==> src/rtl/scfifo_arb_pkg.sv <==
// Shared types and the cyclic priority pick used by the scfifo write arbiter.
// The pick works on a fixed 16-wide vector, and callers zero-extend narrower request sets.
package scfifo_arb_pkg;

    localparam int unsigned MAX_REQ   = 16;
    localparam int unsigned MAX_IDX_W = 4;

    typedef enum logic [0:0] {
        ARB,
        LOCK
    } arb_state_t;

    typedef struct packed {
        logic                 found;
        logic [MAX_IDX_W-1:0] idx;
        logic [MAX_REQ-1:0]   onehot;
    } rr_pick_t;

    // First set bit of valid at or after ptr, searching cyclically over num_req entries.
    function automatic rr_pick_t rr_pick(
        input logic [MAX_REQ-1:0]   valid,
        input logic [MAX_IDX_W-1:0] ptr,
        input int unsigned          num_req
    );
        rr_pick_t    res;
        int unsigned pos;
        res = '0;
        for (int unsigned k = 0; k < MAX_REQ; k++) begin
            pos = 32'(ptr) + k;
            if (pos >= num_req) begin
                pos = pos - num_req;
            end
            if ((k < num_req) && !res.found && valid[pos[MAX_IDX_W-1:0]]) begin
                res.found                        = 1'b1;
                res.idx                          = pos[MAX_IDX_W-1:0];
                res.onehot[pos[MAX_IDX_W-1:0]]   = 1'b1;
            end
        end
        return res;
    endfunction

endpackage

==> src/rtl/rr_arbiter.sv <==
// Round-robin pick over NUM_REQ requests with a registered rotating pointer.
// The pointer moves to one past the winner on every accepted grant.
module rr_arbiter
    import scfifo_arb_pkg::*;
#(
    parameter int unsigned NUM_REQ   = 4,
    parameter int unsigned REQ_IDX_W = $clog2(NUM_REQ)
) (
    input  logic                 clock,
    input  logic                 aclr_n,
    input  logic                 sclr,
    input  logic [NUM_REQ-1:0]   req,
    input  logic                 en,
    output logic [NUM_REQ-1:0]   gnt,
    output logic [REQ_IDX_W-1:0] gnt_idx,
    output logic                 gnt_valid
);

    logic [REQ_IDX_W-1:0] r_ptr;
    logic [REQ_IDX_W-1:0] w_ptr_nxt;
    rr_pick_t             w_pick;
    logic                 w_unused_pick;

    always_comb begin
        w_pick = rr_pick(MAX_REQ'(req), MAX_IDX_W'(r_ptr), NUM_REQ);
    end

    assign w_unused_pick = ^w_pick;
    assign gnt_valid     = w_pick.found & en;
    assign gnt           = en ? w_pick.onehot[NUM_REQ-1:0] : '0;
    assign gnt_idx       = w_pick.idx[REQ_IDX_W-1:0];

    // Explicit wrap keeps non-power-of-two counts from ever reaching NUM_REQ.
    always_comb begin
        w_ptr_nxt = r_ptr;
        if (sclr) begin
            w_ptr_nxt = '0;
        end else if (gnt_valid) begin
            if (gnt_idx == REQ_IDX_W'(NUM_REQ - 1)) begin
                w_ptr_nxt = '0;
            end else begin
                w_ptr_nxt = gnt_idx + REQ_IDX_W'(1);
            end
        end
    end

    always_ff @(posedge clock or negedge aclr_n) begin
        if (!aclr_n) begin
            r_ptr <= '0;
        end else begin
            r_ptr <= w_ptr_nxt;
        end
    end

endmodule

==> src/rtl/scfifo_wr_arbiter.sv <==
// Round-robin write arbiter that feeds one scfifo from NUM_REQ valid/ready producers.
// Define SCFIFO_WR_ARB_PKT_LOCK_EN to hold the grant on one requester until req_last.
module scfifo_wr_arbiter
    import scfifo_arb_pkg::*;
#(
    parameter int unsigned NUM_REQ    = 4,
    parameter int unsigned WIDTH      = 20,
    parameter int unsigned LOG_DEPTH  = 8,
    parameter int unsigned FIFO_WORDS = 2**LOG_DEPTH - 3,
    parameter int unsigned REQ_IDX_W  = $clog2(NUM_REQ)
) (
    input  logic                     clock,
    input  logic                     aclr_n,
    input  logic                     sclr,
    input  logic [NUM_REQ-1:0]       req_valid,
    input  logic [NUM_REQ*WIDTH-1:0] req_data,
    input  logic [NUM_REQ-1:0]       req_last,
    output logic [NUM_REQ-1:0]       req_ready,
    input  logic [LOG_DEPTH-1:0]     fifo_usedw,
    output logic                     fifo_wrreq,
    output logic [WIDTH-1:0]         fifo_data,
    output logic [REQ_IDX_W-1:0]     grant_idx,
    output logic                     stall
);

    logic                 r_wrreq;
    logic [WIDTH-1:0]     r_data;
    logic [REQ_IDX_W-1:0] r_grant_idx;
    logic                 r_stall;

    logic                 w_wrreq_nxt;
    logic [WIDTH-1:0]     w_data_nxt;
    logic [REQ_IDX_W-1:0] w_grant_idx_nxt;
    logic                 w_stall_nxt;

    logic [LOG_DEPTH:0]   w_fill;
    logic                 w_space_ok;
    logic                 w_en;
    logic [NUM_REQ-1:0]   w_req;
    logic [NUM_REQ-1:0]   w_gnt;
    logic [REQ_IDX_W-1:0] w_gnt_idx;
    logic                 w_gnt_valid;
    logic [WIDTH-1:0]     w_gnt_data;

    // The in-flight registered write counts as occupied; FIFO reads are ignored.
    assign w_fill     = {1'b0, fifo_usedw} + {{LOG_DEPTH{1'b0}}, r_wrreq};
    assign w_space_ok = w_fill < (LOG_DEPTH + 1)'(FIFO_WORDS);
    assign w_en       = w_space_ok & ~sclr & aclr_n;

`ifdef SCFIFO_WR_ARB_PKT_LOCK_EN
    arb_state_t           r_state;
    arb_state_t           w_state_nxt;
    logic [REQ_IDX_W-1:0] r_lock_idx;
    logic [REQ_IDX_W-1:0] w_lock_idx_nxt;

    // While locked only the packet owner competes, so the pick ignores the pointer.
    always_comb begin
        w_req = req_valid;
        if (r_state == LOCK) begin
            w_req = req_valid & (NUM_REQ'(1) << r_lock_idx);
        end
    end

    always_comb begin
        w_state_nxt    = r_state;
        w_lock_idx_nxt = r_lock_idx;
        if (sclr) begin
            w_state_nxt = ARB;
        end else if (w_gnt_valid) begin
            if (req_last[w_gnt_idx]) begin
                w_state_nxt = ARB;
            end else begin
                w_state_nxt    = LOCK;
                w_lock_idx_nxt = w_gnt_idx;
            end
        end
    end

    always_ff @(posedge clock or negedge aclr_n) begin
        if (!aclr_n) begin
            r_state    <= ARB;
            r_lock_idx <= '0;
        end else begin
            r_state    <= w_state_nxt;
            r_lock_idx <= w_lock_idx_nxt;
        end
    end
`else
    logic w_unused_last;

    assign w_req         = req_valid;
    assign w_unused_last = ^req_last;
`endif

    rr_arbiter #(
        .NUM_REQ   (NUM_REQ),
        .REQ_IDX_W (REQ_IDX_W)
    ) u_rr_arbiter (
        .clock     (clock),
        .aclr_n    (aclr_n),
        .sclr      (sclr),
        .req       (w_req),
        .en        (w_en),
        .gnt       (w_gnt),
        .gnt_idx   (w_gnt_idx),
        .gnt_valid (w_gnt_valid)
    );

    assign req_ready  = w_gnt;
    assign w_gnt_data = req_data[w_gnt_idx*WIDTH +: WIDTH];

    always_comb begin
        w_wrreq_nxt     = 1'b0;
        w_data_nxt      = r_data;
        w_grant_idx_nxt = r_grant_idx;
        w_stall_nxt     = (|req_valid) & ~w_space_ok & ~sclr;
        if (sclr) begin
            w_data_nxt      = '0;
            w_grant_idx_nxt = '0;
        end else if (w_gnt_valid) begin
            w_wrreq_nxt     = 1'b1;
            w_data_nxt      = w_gnt_data;
            w_grant_idx_nxt = w_gnt_idx;
        end
    end

    always_ff @(posedge clock or negedge aclr_n) begin
        if (!aclr_n) begin
            r_wrreq     <= 1'b0;
            r_data      <= '0;
            r_grant_idx <= '0;
            r_stall     <= 1'b0;
        end else begin
            r_wrreq     <= w_wrreq_nxt;
            r_data      <= w_data_nxt;
            r_grant_idx <= w_grant_idx_nxt;
            r_stall     <= w_stall_nxt;
        end
    end

    assign fifo_wrreq = r_wrreq;
    assign fifo_data  = r_data;
    assign grant_idx  = r_grant_idx;
    assign stall      = r_stall;

endmodule

==> config.mk <==
export PLATFORM = ihp-sg13g2
export DESIGN_NAME = scfifo_wr_arbiter
export DESIGN_NICKNAME = d
export VERILOG_FILES = /design/src/rtl/scfifo_arb_pkg.sv /design/src/rtl/rr_arbiter.sv /design/src/rtl/scfifo_wr_arbiter.sv
export SDC_FILE = /design/constraint.sdc
export NUM_CORES = 1
export LEC_CHECK = 0
export BUFFER_PORTS_ARGS = -buffer_cell sg13g2_buf_2
export CAP_MARGIN = 20
export CORE_AREA = 20 20 104 107
export CTS_BUF_LIST = sg13g2_buf_16
export CTS_CLUSTER_SIZE = 4
export DETAILED_ROUTE_END_ITERATION = 6
export DIE_AREA = 0 0 124 127
export GPL_ROUTABILITY_DRIVEN = 0
export PLACE_DENSITY_LB_ADDON = 0.15
export SYNTH_ARGS = -nofsm -noshare
export SYNTH_HDL_FRONTEND = slang
export SYNTH_SLANG_ARGS = --single-unit
==> constraint.sdc <==
create_clock -name clock -period 2.05 [get_ports clock]
set_input_delay 0.205 -clock clock [delete_from_list [all_inputs] [get_ports clock]]
set_output_delay 0.205 -clock clock [all_outputs]
set_load 0.1 [all_outputs]
==> reports/results.tsv, run 1 <==
stage	metric	value	unit
status	status	complete, no violations	
power_and_ir_drop	pwr-share-clk	25.0	%
detailed_routing	viasPerCell	5.373	
sta	finalClockSkew	1.330	ps
grt	grt_use_total	7.568	%
die	n_tap_cell	0	
critical_path	critical_path_required	2060	ps
finish	nets	431	
critical_path	worstSetupStartpointType	flop	
critical_path	worstPathArrival	1530	ps
power_and_ir_drop	vdd_drop_max	2.571	mV
detailed_routing	wl_per_cell	26.40	µm
logic_synthesis	synthFlopType	dfrbpq_1	
worst_hold_path	holdPathEnd	fifo_data[17]	
die	dieArea	0.01575	mm²
sta	drv_fanout	0	
grt	antenna_found_initial	0	
sta	worst_slack	524.8	ps
grt	grt_max_degree	9	
detailed_routing	vias	1784	
clock_network	clk_pin_slew	20	ps
die	fp-row-count	22	
critical_path	r2r-end	fifo_data[13]	
logic_synthesis	netlist_instances	196	
clock_network	cts_setup_buffers	0	
place	portBuffers	122	
die	start_util	49.43	%
logic_synthesis	ys_seq_elements	26	
critical_path	r2r_slack	520	ps
critical_path	cp_max_fo	8	
die	core_area	0.006946	mm²
die	die_x	124	µm
sta	final.period_utilization	74.40	%
sta	min_period	1525	ps
sta	final_max_slew_viol_count	0	
logic_synthesis	ys_types	28	
logic_synthesis	synthesis.nets	295	
sta	hold_viol	0	
finish	synthToLayoutAreaGrowth	34.51	%
logic_synthesis	ys_seq_area_share	37.10	%
logic_synthesis	syn_area	0.003433	mm²
clock_network	cts_sinks	26	
sta	rsz0062_at_grt	false	
sta	max_freq	655.7	MHz
worst_hold_path	min-delay-start	fifo_data[17]	
detailed_routing	drc	0	
grt	grt_overflow_total	0	
power_and_ir_drop	power.share.sequential	40.8	%
power_and_ir_drop	power_leakage	178.5	nW
sta	worstMarginPinSlew	362.8	ps
clock_network	cts_max_level	2	
worst_hold_path	whs_path_depth	2	
power_and_ir_drop	switchingPower	598.7	µW
finish	multi_input_area	0.001677	mm²
power_and_ir_drop	power_frac_comb	34.2	%
clock_network	clockBufferDepth	2	
logic_synthesis	synth-warning-count	1	
power_and_ir_drop	sw_frac_of_total	30.23	%
critical_path	timing_worst_setup_path_type	reg -> reg	
place	hpwl	7442	µm
clock_network	cts_tree	built	
critical_path	rr_worst_depth	7	
detailed_routing	ant_nets	0	
critical_path	cp-end-kind	flop	
finish	fillCellCount	361	
clock_network	worstSkewPairLatency	130	ps
worst_hold_path	hold_class	reg -> reg	
detailed_routing	wl	8765	µm
sta	finalSetupTns	0	ps
flow_run	maxCapViolCount	0	
place	place_ws	469.9	ps
detailed_routing	drt-pass1-iter-count	4	
critical_path	regToRegStartpoint	u_rr_arbiter.r_ptr[1]	
power_and_ir_drop	p_int	1.382	mW
die	io_pins	127	
finish	ff_latch_area	0.001274	mm²
clock_network	root_buffer	buf_16	
sta	setup_viol	0	
clock_network	numCtsBuffers	5	
finish	diodes	0	
power_and_ir_drop	power_density	429.0	mW/mm²
finish	drive_gt1_share	42.17	%
grt	grt_pass1_wl	13310	µm
grt	grt_pass1_vias	1962	
clock_network	cts_resized	0	
clock_network	cts_hold_buf	0	
sta	slew_headroom	85.53	%
detailed_routing	drt_iter0_drc	97	
logic_synthesis	postSynthAreaPerCell	17.51	µm²
die	die_h	127	µm
[power groups by stage]
stage,Combinational [mW],Sequential [mW],Clock (mW)
6_report,0.677,0.808,0.496
3_3_place_gp,0.673,0.811,0
3_5_place_dp,0.678,0.812,0
5_1_grt,0.718,0.815,0.517
4_1_cts,0.682,0.809,0.502
2_1_floorplan,0.332,1.05,0
[synth_stat cells, types with 2 or more instances]
cell type | count | area (µm²)
buf_2 | 2 | 18.14
buf_16 | 4 | 181.4
mux2_2 | 3 | 59.88
a22oi_1 | 2 | 21.70
inv_1 | 27 | 147.0
nor3_1 | 2 | 18.14
mux2_1 | 38 | 689.5
dfrbpq_1 | 26 | 1274
buf_4 | 3 | 43.55
nand2_1 | 3 | 21.77
nand3_1 | 4 | 36.29
buf_8 | 3 | 70.76
nand2b_1 | 4 | 36.29
o21ai_1 | 9 | 81.65
a221oi_1 | 20 | 290.3
a21oi_1 | 22 | 199.6
or3_1 | 3 | 38.10
nor2_1 | 9 | 65.32
buf_1 | 3 | 21.77
[state kept, by name, summed over array words and instances, names as in the netlist]
| name | count |
|---|---|
| fifo_wrreq | 1 |
| u_rr_arbiter.r_ptr | 2 |
| grant_idx | 2 |
| stall | 1 |
| fifo_data | 20 |
[metrics by stage]
stage	cell area [µm²]	power, mW	hold WS (ps)	utilization (%)	instances
6_report	4618	1.981	283.9	66.48	332
5_1_grt	4618	2.050	301.8	66.48	332
4_1_cts	4618	1.993	285.9	66.48	332
3_5_place_dp	4380	1.490	280.9	63.06	325
3_3_place_gp	4380	1.483	275.8	63.06	325
2_1_floorplan	3433	1.385	302.0	-	196
[worst max path at each step]
stage	slack [ps]	start	to
5_1_grt	280	u_rr_arbiter.r_ptr[1]	fifo_data[13]
4_1_cts	520	u_rr_arbiter.r_ptr[1]	fifo_data[19]
6_report	520	u_rr_arbiter.r_ptr[1]	fifo_data[13]
3_5_place_dp	470	req_valid[0]	fifo_data[19]
3_3_place_gp	500	req_valid[0]	fifo_data[19]
2_1_floorplan	100	fifo_wrreq	req_ready[0]
[cell type report]
cell class / instances / area share [%]
sequential: 26 / 27.58
clock inverter: 2 / 0.2358
clock buffer: 5 / 4.912
timing repair buffer: 144 / 27.78
multi-input combinational: 128 / 36.31
inverter: 27 / 3.183
[routing by layer]
layer	track usage (%)	routed length (µm)	vias to the layer above
Metal1	-	-	1002
Metal2	19.93	4935	773
Metal3	11.52	3759	9
Metal4	0	70	0
Metal5	0	0	-
[cell families (layout without fill, tap and decap cells)]
kind of cell    after synthesis  after routing  synth area share (%)
mux                          41             41                 21.83
flops                        26             26                 37.10
buf+inv                      42            178                 14.06
compound gates               55             55                 18.07
simple gates                 32             32                 8.933
[critical path: stages (launching register included)]
cell	delay [ps]
dfrbpq_1	240
a21oi_1	90
o21ai_1	100
a22oi_1	180
nor2_1	340
buf_1	240
a221oi_1	120
a21oi_1	80
[cells in the final DEF (no fill, tap or decap)]
master    count
a221oi_1     20
nor2b_1       1
nand2_1       3
nor3_1        2
or3_1         3
nand3_1       4
nand4_1       1
a21oi_1      22
mux2_2        3
nor4_2        1
nor3_2        1
a22oi_1       2
o21ai_1       9
dfrbpq_1     26
nand2b_1      4
nor2_1        9
buf_2       127
or2_1         1
buf_16        5
a21o_2        1
nand2b_2      1
inv_1        29
mux2_1       38
buf_1        16
a21o_1        1
and2_1        1
buf_4         1
No activity file was read; power rests on OpenSTA's default activity.
==> inputs of run 2 (changes only) <==
- ABC_AREA: default -> 1
- CORE_AREA: 20 20 104 107 -> 20 20 118 121
- DIE_AREA: 0 0 124 127 -> 0 0 138 141
- clock period: 2.05 -> 1.3 ns (I/O delays scaled with it)
==> run 2 against run 1 <==
  * The flow now finishes with violations (setup timing)
  * Synthesized cell count is 91% higher
  * Register-to-register slack got worse by 780 ps
  * Die area is 24% higher
  * Non-clock buffer count grew 76
  * Sequential power up 100%
  * Critical path type is now reg -> out
==> reports/results.tsv, run 2 <==
stage	metric	value	unit	change
finish	nets	677		+57%
power_and_ir_drop	power_density	1173	mW/mm²	+170%
grt	grt_pass1_vias	3008		+53%
detailed_routing	drc	0		unchanged
grt	antenna_found_initial	0		unchanged
clock_network	clockBufferDepth	2		unchanged
critical_path	cp-end-kind	output port		
sta	setup_viol	27		+27
critical_path	timing_worst_setup_path_type	reg -> out		
power_and_ir_drop	switchingPower	3.348	mW	+460%
finish	most-common-layout-cells	buf_2 (129), nand2_1 (114), nand3_1 (66), buf_1 (58), inv_1 (47)		
finish	synthToLayoutAreaGrowth	63.37	%	
sta	worstMarginPinSlew	227.3	ps	-135.5 ps
grt	grt_use_total	8.362	%	+0.79 points
finish	utilization	69.55	%	+3.1 points
die	die_h	141	µm	+11%
status	status	finished with violations		
grt	grt_max_degree	9		unchanged
die	fp-row-count	26		+18%
die	io_pins	127		unchanged
detailed_routing	wl_per_cell	21.18	µm	-20%
sta	slew_headroom	90.94	%	+5.4 points
power_and_ir_drop	vdd_drop_max	30.01	mV	+1100%
critical_path	worstSetupStartpointType	flop		
logic_synthesis	postSynthAreaPerCell	10.90	µm²	-38%
power_and_ir_drop	power_frac_comb	69.1	%	+35 points
logic_synthesis	ys_types	23		-18%
place	portBuffers	122		unchanged
logic_synthesis	synthFlopType	dfrbpq_1		
finish	fillCellCount	525		+45%
sta	min_period	1613	ps	
detailed_routing	drt-pass1-iter-count	4		unchanged
finish	largest_reg_flops	20		unchanged
clock_network	root_buffer	buf_16		
sta	finalClockSkew	3.636	ps	+2.306 ps
sta	max_freq	620.1	MHz	
finish	diodes	0		unchanged
sta	final.period_utilization	124.0	%	
detailed_routing	wl	12240	µm	+40%
logic_synthesis	synth_most_common_cell	nand2_1		
power_and_ir_drop	pwr-share-clk	10.2	%	-15 points
place	hpwl	10050	µm	+35%
finish	drive_gt1_share	35.99	%	-6.2 points
detailed_routing	drt_iter0_drc	122		+26%
logic_synthesis	netlist_instances	374		+91%
sta	final_max_slew_viol_count	0		unchanged
power_and_ir_drop	p_total	7.813	mW	+290%
sta	hold_viol	0		unchanged
detailed_routing	vias	2958		+66%
power_and_ir_drop	sw_frac_of_total	42.85	%	+13 points
grt	grt_overflow_total	0		unchanged
logic_synthesis	synthesis.nets	473		+60%
logic_synthesis	ys_top_cells_by_area	dfrbpq_1 (31%), nand2_1 (23%), nand3_1 (15%)		
logic_synthesis	ys_seq_area_share	31.24	%	-5.9 points
worst_hold_path	hold_class	in -> reg		
finish	mostFrequentLayoutCell	buf_2		
logic_synthesis	syn_area	0.004077	mm²	+19%
flow_run	maxCapViolCount	0		unchanged
clock_network	clk_pin_slew	20	ps	about the same
sta	drv_fanout	0		unchanged
die	die_x	138	µm	+11%
power_and_ir_drop	power.share.sequential	20.8	%	-20 points
clock_network	numCtsBuffers	5		unchanged
die	start_util	42.57	%	-6.9 points
critical_path	worstPathArrival	1480	ps	-50 ps
die	n_tap_cell	0		unchanged
logic_synthesis	synth_top_area_share	31.24	%	-5.9 points
logic_synthesis	yosys.area.top_type	dfrbpq_1		
logic_synthesis	ys_top_cells_by_count	nand2_1 (129), nand3_1 (66), inv_1 (47)		
critical_path	critical_path_required	1170	ps	-890 ps
status	violations	setup timing		
logic_synthesis	ys_seq_elements	26		unchanged
die	dieArea	0.01946	mm²	+24%
detailed_routing	viasPerCell	5.118		-4.8%
logic_synthesis	synth-warning-count	1		unchanged
detailed_routing	ant_nets	0		unchanged
power_and_ir_drop	power_leakage	233.4	nW	+31%
clock_network	worstSkewPairLatency	140	ps	about the same
power_and_ir_drop	p_int	4.465	mW	+220%
sta	worst_slack	-312.6	ps	-837.4 ps
critical_path	cp_max_fo	6		-2
sta	rsz0062_at_grt	true		
clock_network	cts_max_level	2		unchanged
grt	grt_pass1_wl	18460	µm	+39%
die	core_area	0.009576	mm²	+38%
clock_network	cts_tree	built		
clock_network	cts_sinks	26		unchanged
run 2: cell count changes after synthesis, moves of 19 or more:
cell	delta
inv_1	+20
mux2_1	-38
nand3_1	+62
a221oi_1	-20
nand3b_1	+19
nand2_1	+126
run 2: worst max-delay path: stages (launching register included):
cell and delay, ps:
dfrbpq_2 220, buf_2 100, nor2_2 40, nor2_2 60, nand2b_1 100, nand2_2 50
nor2_2 40, nand3_1 40, buf_4 100, nor2_2 40, buf_1 70, nor3_2 100
buf_8 110, nand2_2 60, nor2_2 100, buf_16 110
run 2: layer usage:
layer | share of wire (%) | global-route usage [%] | up-vias | wire [µm]
Metal2 | 54 | 21.69 | 1307 | 6567
Metal4 | 2.3 | 0 | 0 | 280
Metal3 | 44 | 12.93 | 54 | 5395
Metal5 | 0 | 0 | - | 0
Metal1 | - | - | 1597 | -
run 2: area by class of cell:
class	instances	area (µm²)	area share, %
multi-input cells	277	2464	36.99
inverters	48	277.6	4.168
repair buffers	220	2402	36.07
flip-flops and latches	26	1279	19.20
clock buffers	5	226.8	3.405
clock inverters	2	10.89	0.1634
run 2: what timing repair did:
action / 4_1_cts / 5_1_grt
setup buffers: 8 / 13
gates resized for setup: 26 / 25
endpoints found under the setup margin: 27 / 28
gates cloned: 0 / 0
pin swaps: 12 / 29
hold buffers: 0 / 0
run 2: worst paths after layout:
path	cells past startpoint	slack [ps]	start	end
worst max-delay path	15	-310	u_rr_arbiter.r_ptr[0]	req_ready[1]
worst min-delay path	2	210	sclr	stall
worst max register to register	17	-260	u_rr_arbiter.r_ptr[0]	fifo_data[3]
worst min register to register	2	290	fifo_data[13]	fifo_data[13]
max in group asynchronous	4	420	aclr_n	fifo_data[2]
min in group asynchronous	2	400	aclr_n	fifo_data[6]
run 2: metrics by stage:
stage	setup TNS, ps	instance area, µm²	instances	hold slack (ps)	worst slack (ps)
final	-6064	6661	578	205.5	-312.6
after global routing	-9376	6661	578	213.7	-424.5
after detailed placement	-5710	6015	551	283.4	-286.6
after CTS	-5532	6454	566	201.0	-291.6
after floorplan	-1916	4150	374	188.7	-208.8
after global placement	-4825	6015	551	280.2	-238.4
run 2: kinds of logic (layout without fill, tap and decap cells):
logic type | after synthesis | after routing | share of synthesized area (%)
buffers and inverters | 71 | 275 | 11.13
AND/OR/NAND/NOR | 267 | 267 | 55.14
flip-flops | 26 | 26 | 31.24
AO/OA/AOI/OAI | 8 | 8 | 1.780
XOR/XNOR | 2 | 2 | 0.7121
run 2: power by group through the flow:
| stage | sequential (mW) | combinational (mW) | clock (mW) |
|---|---|---|---|
| 2_1_floorplan | 2.45 | 2.07 | 0 |
| 3_3_place_gp | 1.63 | 4.55 | 0 |
| 3_5_place_dp | 1.63 | 4.61 | 0 |
| 4_1_cts | 1.63 | 4.98 | 0.806 |
| 5_1_grt | 1.65 | 5.78 | 0.835 |
| 6_report | 1.62 | 5.40 | 0.795 |
==> inputs of run 3 (changes only) <==
- PLACE_DENSITY: default -> 0.77
- PLACE_DENSITY_LB_ADDON: 0.15 -> default
==> run 3 against run 2 <==
  * The flow still finishes with violations (setup timing)
  * Combinational power is essentially flat
  * Non-clock buffer count down 2
  * Clock skew shrank 3.1 ps
  * Maximum frequency decreased by 3.3%
  * Total power hardly changed
  * Sequential cell count did not move
==> reports/results.tsv, run 3 (synthesis gave the netlist of run 2 again) <==
stage	metric	value	unit	change
status	status	finished with violations		
status	violations	setup timing		
grt	grt.busiest_layer	Metal2		
finish	nets	675		-0.30%
detailed_routing	wl_per_cell	22.59	µm	+6.6%
die	fp-row-count	26		unchanged
die	die_x	138	µm	unchanged
detailed_routing	ant_nets	0		unchanged
detailed_routing	vias	3036		+2.6%
clock_network	numCtsBuffers	5		unchanged
grt	use_metal4	0.2705	%	+0.27 points
place	placed_cells	550		-0.18%
critical_path	regToRegStartpoint	u_rr_arbiter.r_ptr[0]		
critical_path	cp-end-kind	output port		
clock_network	clk_pin_slew	20	ps	about the same
sta	finalSetupTns	-7830	ps	-1766 ps
die	io_pins	127		unchanged
power_and_ir_drop	power_leakage	239.7	nW	+2.7%
sta	worst_slack	-368.5	ps	-55.88 ps
finish	most-common-layout-cells	buf_2 (138), nand2_1 (109), nand3_1 (66), buf_1 (54), inv_1 (46)		
finish	multi_input_area	0.002506	mm²	+1.7%
finish	largest_reg_flops	20		unchanged
power_and_ir_drop	power_density	1169	mW/mm²	-0.35%
sta	finalClockSkew	0.4975	ps	-3.139 ps
detailed_routing	wl_metal4	660	µm	+140%
detailed_routing	drt_iter0_drc	177		+45%
critical_path	worstPathArrival	1540	ps	+60 ps
grt	metal3_usage	12.14	%	-0.79 points
sta	slew_headroom	89.81	%	-1.1 points
critical_path	cp-startpoint	u_rr_arbiter.r_ptr[0]		
die	start_util	42.57	%	unchanged
clock_network	worstSkewPairLatency	130	ps	about the same
critical_path	worstSetupStartpointType	flop		
grt	grt_pass1_wl	19590	µm	+6.1%
flow_run	maxCapViolCount	0		unchanged
die	die_h	141	µm	unchanged
grt	grt_use_total	8.952	%	+0.59 points
sta	max_freq	599.4	MHz	-3.3%
detailed_routing	wl	13010	µm	+6.3%
grt	grt_pass1_vias	3044		+1.2%
sta	min_period	1668	ps	+55.88 ps
detailed_routing	drt-pass1-iter-count	4		unchanged
place	hpwl	10200	µm	+1.5%
finish	stdcell_count	576		-0.35%
worst_hold_path	hold_class	in -> reg		
finish	synthToLayoutAreaGrowth	63.82	%	
grt	antenna_found_initial	0		unchanged
die	dieArea	0.01946	mm²	unchanged
sta	hold_viol	0		unchanged
sta	worstMarginPinSlew	255.6	ps	+28.33 ps
grt	grt_overflow_total	0		unchanged
detailed_routing	viasPerCell	5.271		+3.0%
grt	metal2_usage	25.28	%	+3.6 points
clock_network	cts_max_level	2		unchanged
sta	setup_viol	28		+3.7%
clock_network	cts_hold_buf	0		unchanged
die	n_tap_cell	0		unchanged
sta	rsz0062_at_grt	true		
finish	fillCellCount	478		-9.0%
detailed_routing	wl_metal3	4918	µm	-8.8%
place	portBuffers	122		unchanged
finish	mostFrequentLayoutCell	buf_2		
sta	final.period_utilization	128.3	%	+4.3 points
worst_hold_path	min-delay-start	sclr		
detailed_routing	wl_metal2	7432	µm	+13%
critical_path	cp_max_fo	8		+2
die	core_area	0.009576	mm²	unchanged
grt	grt_max_degree	9		unchanged
sta	drv_fanout	0		unchanged
finish	diodes	0		unchanged
critical_path	timing_worst_setup_path_type	reg -> out		
power_and_ir_drop	vdd_drop_max	12.03	mV	-60%
clock_network	clockBufferDepth	2		unchanged
finish	drive_gt1_share	38.37	%	+2.4 points
critical_path	critical_path_required	1170	ps	about the same
finish	ff_latch_area	0.001279	mm²	unchanged
clock_network	root_buffer	buf_16		
clock_network	cts_tree	built		
detailed_routing	drc	0		unchanged
sta	final_max_slew_viol_count	0		unchanged
clock_network	cts_sinks	26		unchanged
run 3: cell types whose count changed in the layout (fill, tap and decap cells not counted), sizes merged:
cell and change:
buf -2
run 3: per-layer routing:
metal | vias to the layer above | share of wire (%)
Metal1 | 1589 | -
Metal4 | 0 | 5.1
Metal5 | - | 0
Metal3 | 100 | 38
Metal2 | 1347 | 57
run 3: path summary, 6_finish.rpt:
| check | slack [ps] | cells past startpoint | to |
|---|---|---|---|
| hold reg to reg | 290 | 2 | fifo_data[2] |
| hold / removal | 200 | 2 | stall |
| max in group asynchronous | 590 | 3 | fifo_data[1] |
| setup reg to reg | -330 | 17 | fifo_data[15] |
| setup / recovery | -370 | 15 | req_ready[1] |
| min in group asynchronous | 390 | 2 | fifo_data[17] |
run 3: final cells by class:
| cell class | instances | share of cell area (%) |
|---|---|---|
| repair buffers | 218 | 35.48 |
| clock inverters | 2 | 0.1630 |
| flip-flops and latches | 26 | 19.15 |
| clock buffers | 5 | 3.396 |
| multi-input cells | 277 | 37.52 |
| inverters | 48 | 4.292 |
run 3: metrics by stage:
step                      power, mW  hold WS [ps]  instance area (µm²)  util (%)  setup WS [ps]
final                         7.807         202.1                 6679     69.74         -368.5
after global routing          8.251         198.0                 6679     69.74         -472.2
after CTS                     7.393         187.5                 6501     67.89         -276.2
after detailed placement      5.980         284.2                 5875     61.35         -349.6
after global placement        5.902         282.9                 5875     61.35         -309.7
after floorplan               4.523         188.7                 4150         -         -208.8
run 3: power by group:
group          switching (mW)  internal, mW
Clock                   0.233         0.565
Sequential              0.126          1.51
Combinational            3.08          2.29
Total                    3.44          4.36
run 3: critical path, cell delays in order (launching register included):
cell      delay [ps]
dfrbpq_2         240
inv_4             60
nand2_2           40
nand2_2           60
nand2_2           60
nand2_2           70
nor2_2            90
nand3_1          120
buf_1            110
nand2_2           40
nand2_2           90
buf_8            100
inv_8             30
nand2_2           60
nor2_2           110
buf_16           120
run 3: timing repair:
item                       in CTS  in global routing
setup buffers                  18                 10
pin swaps                      42                 20
setup endpoints to repair      27                 28
gates resized for setup        49                 27
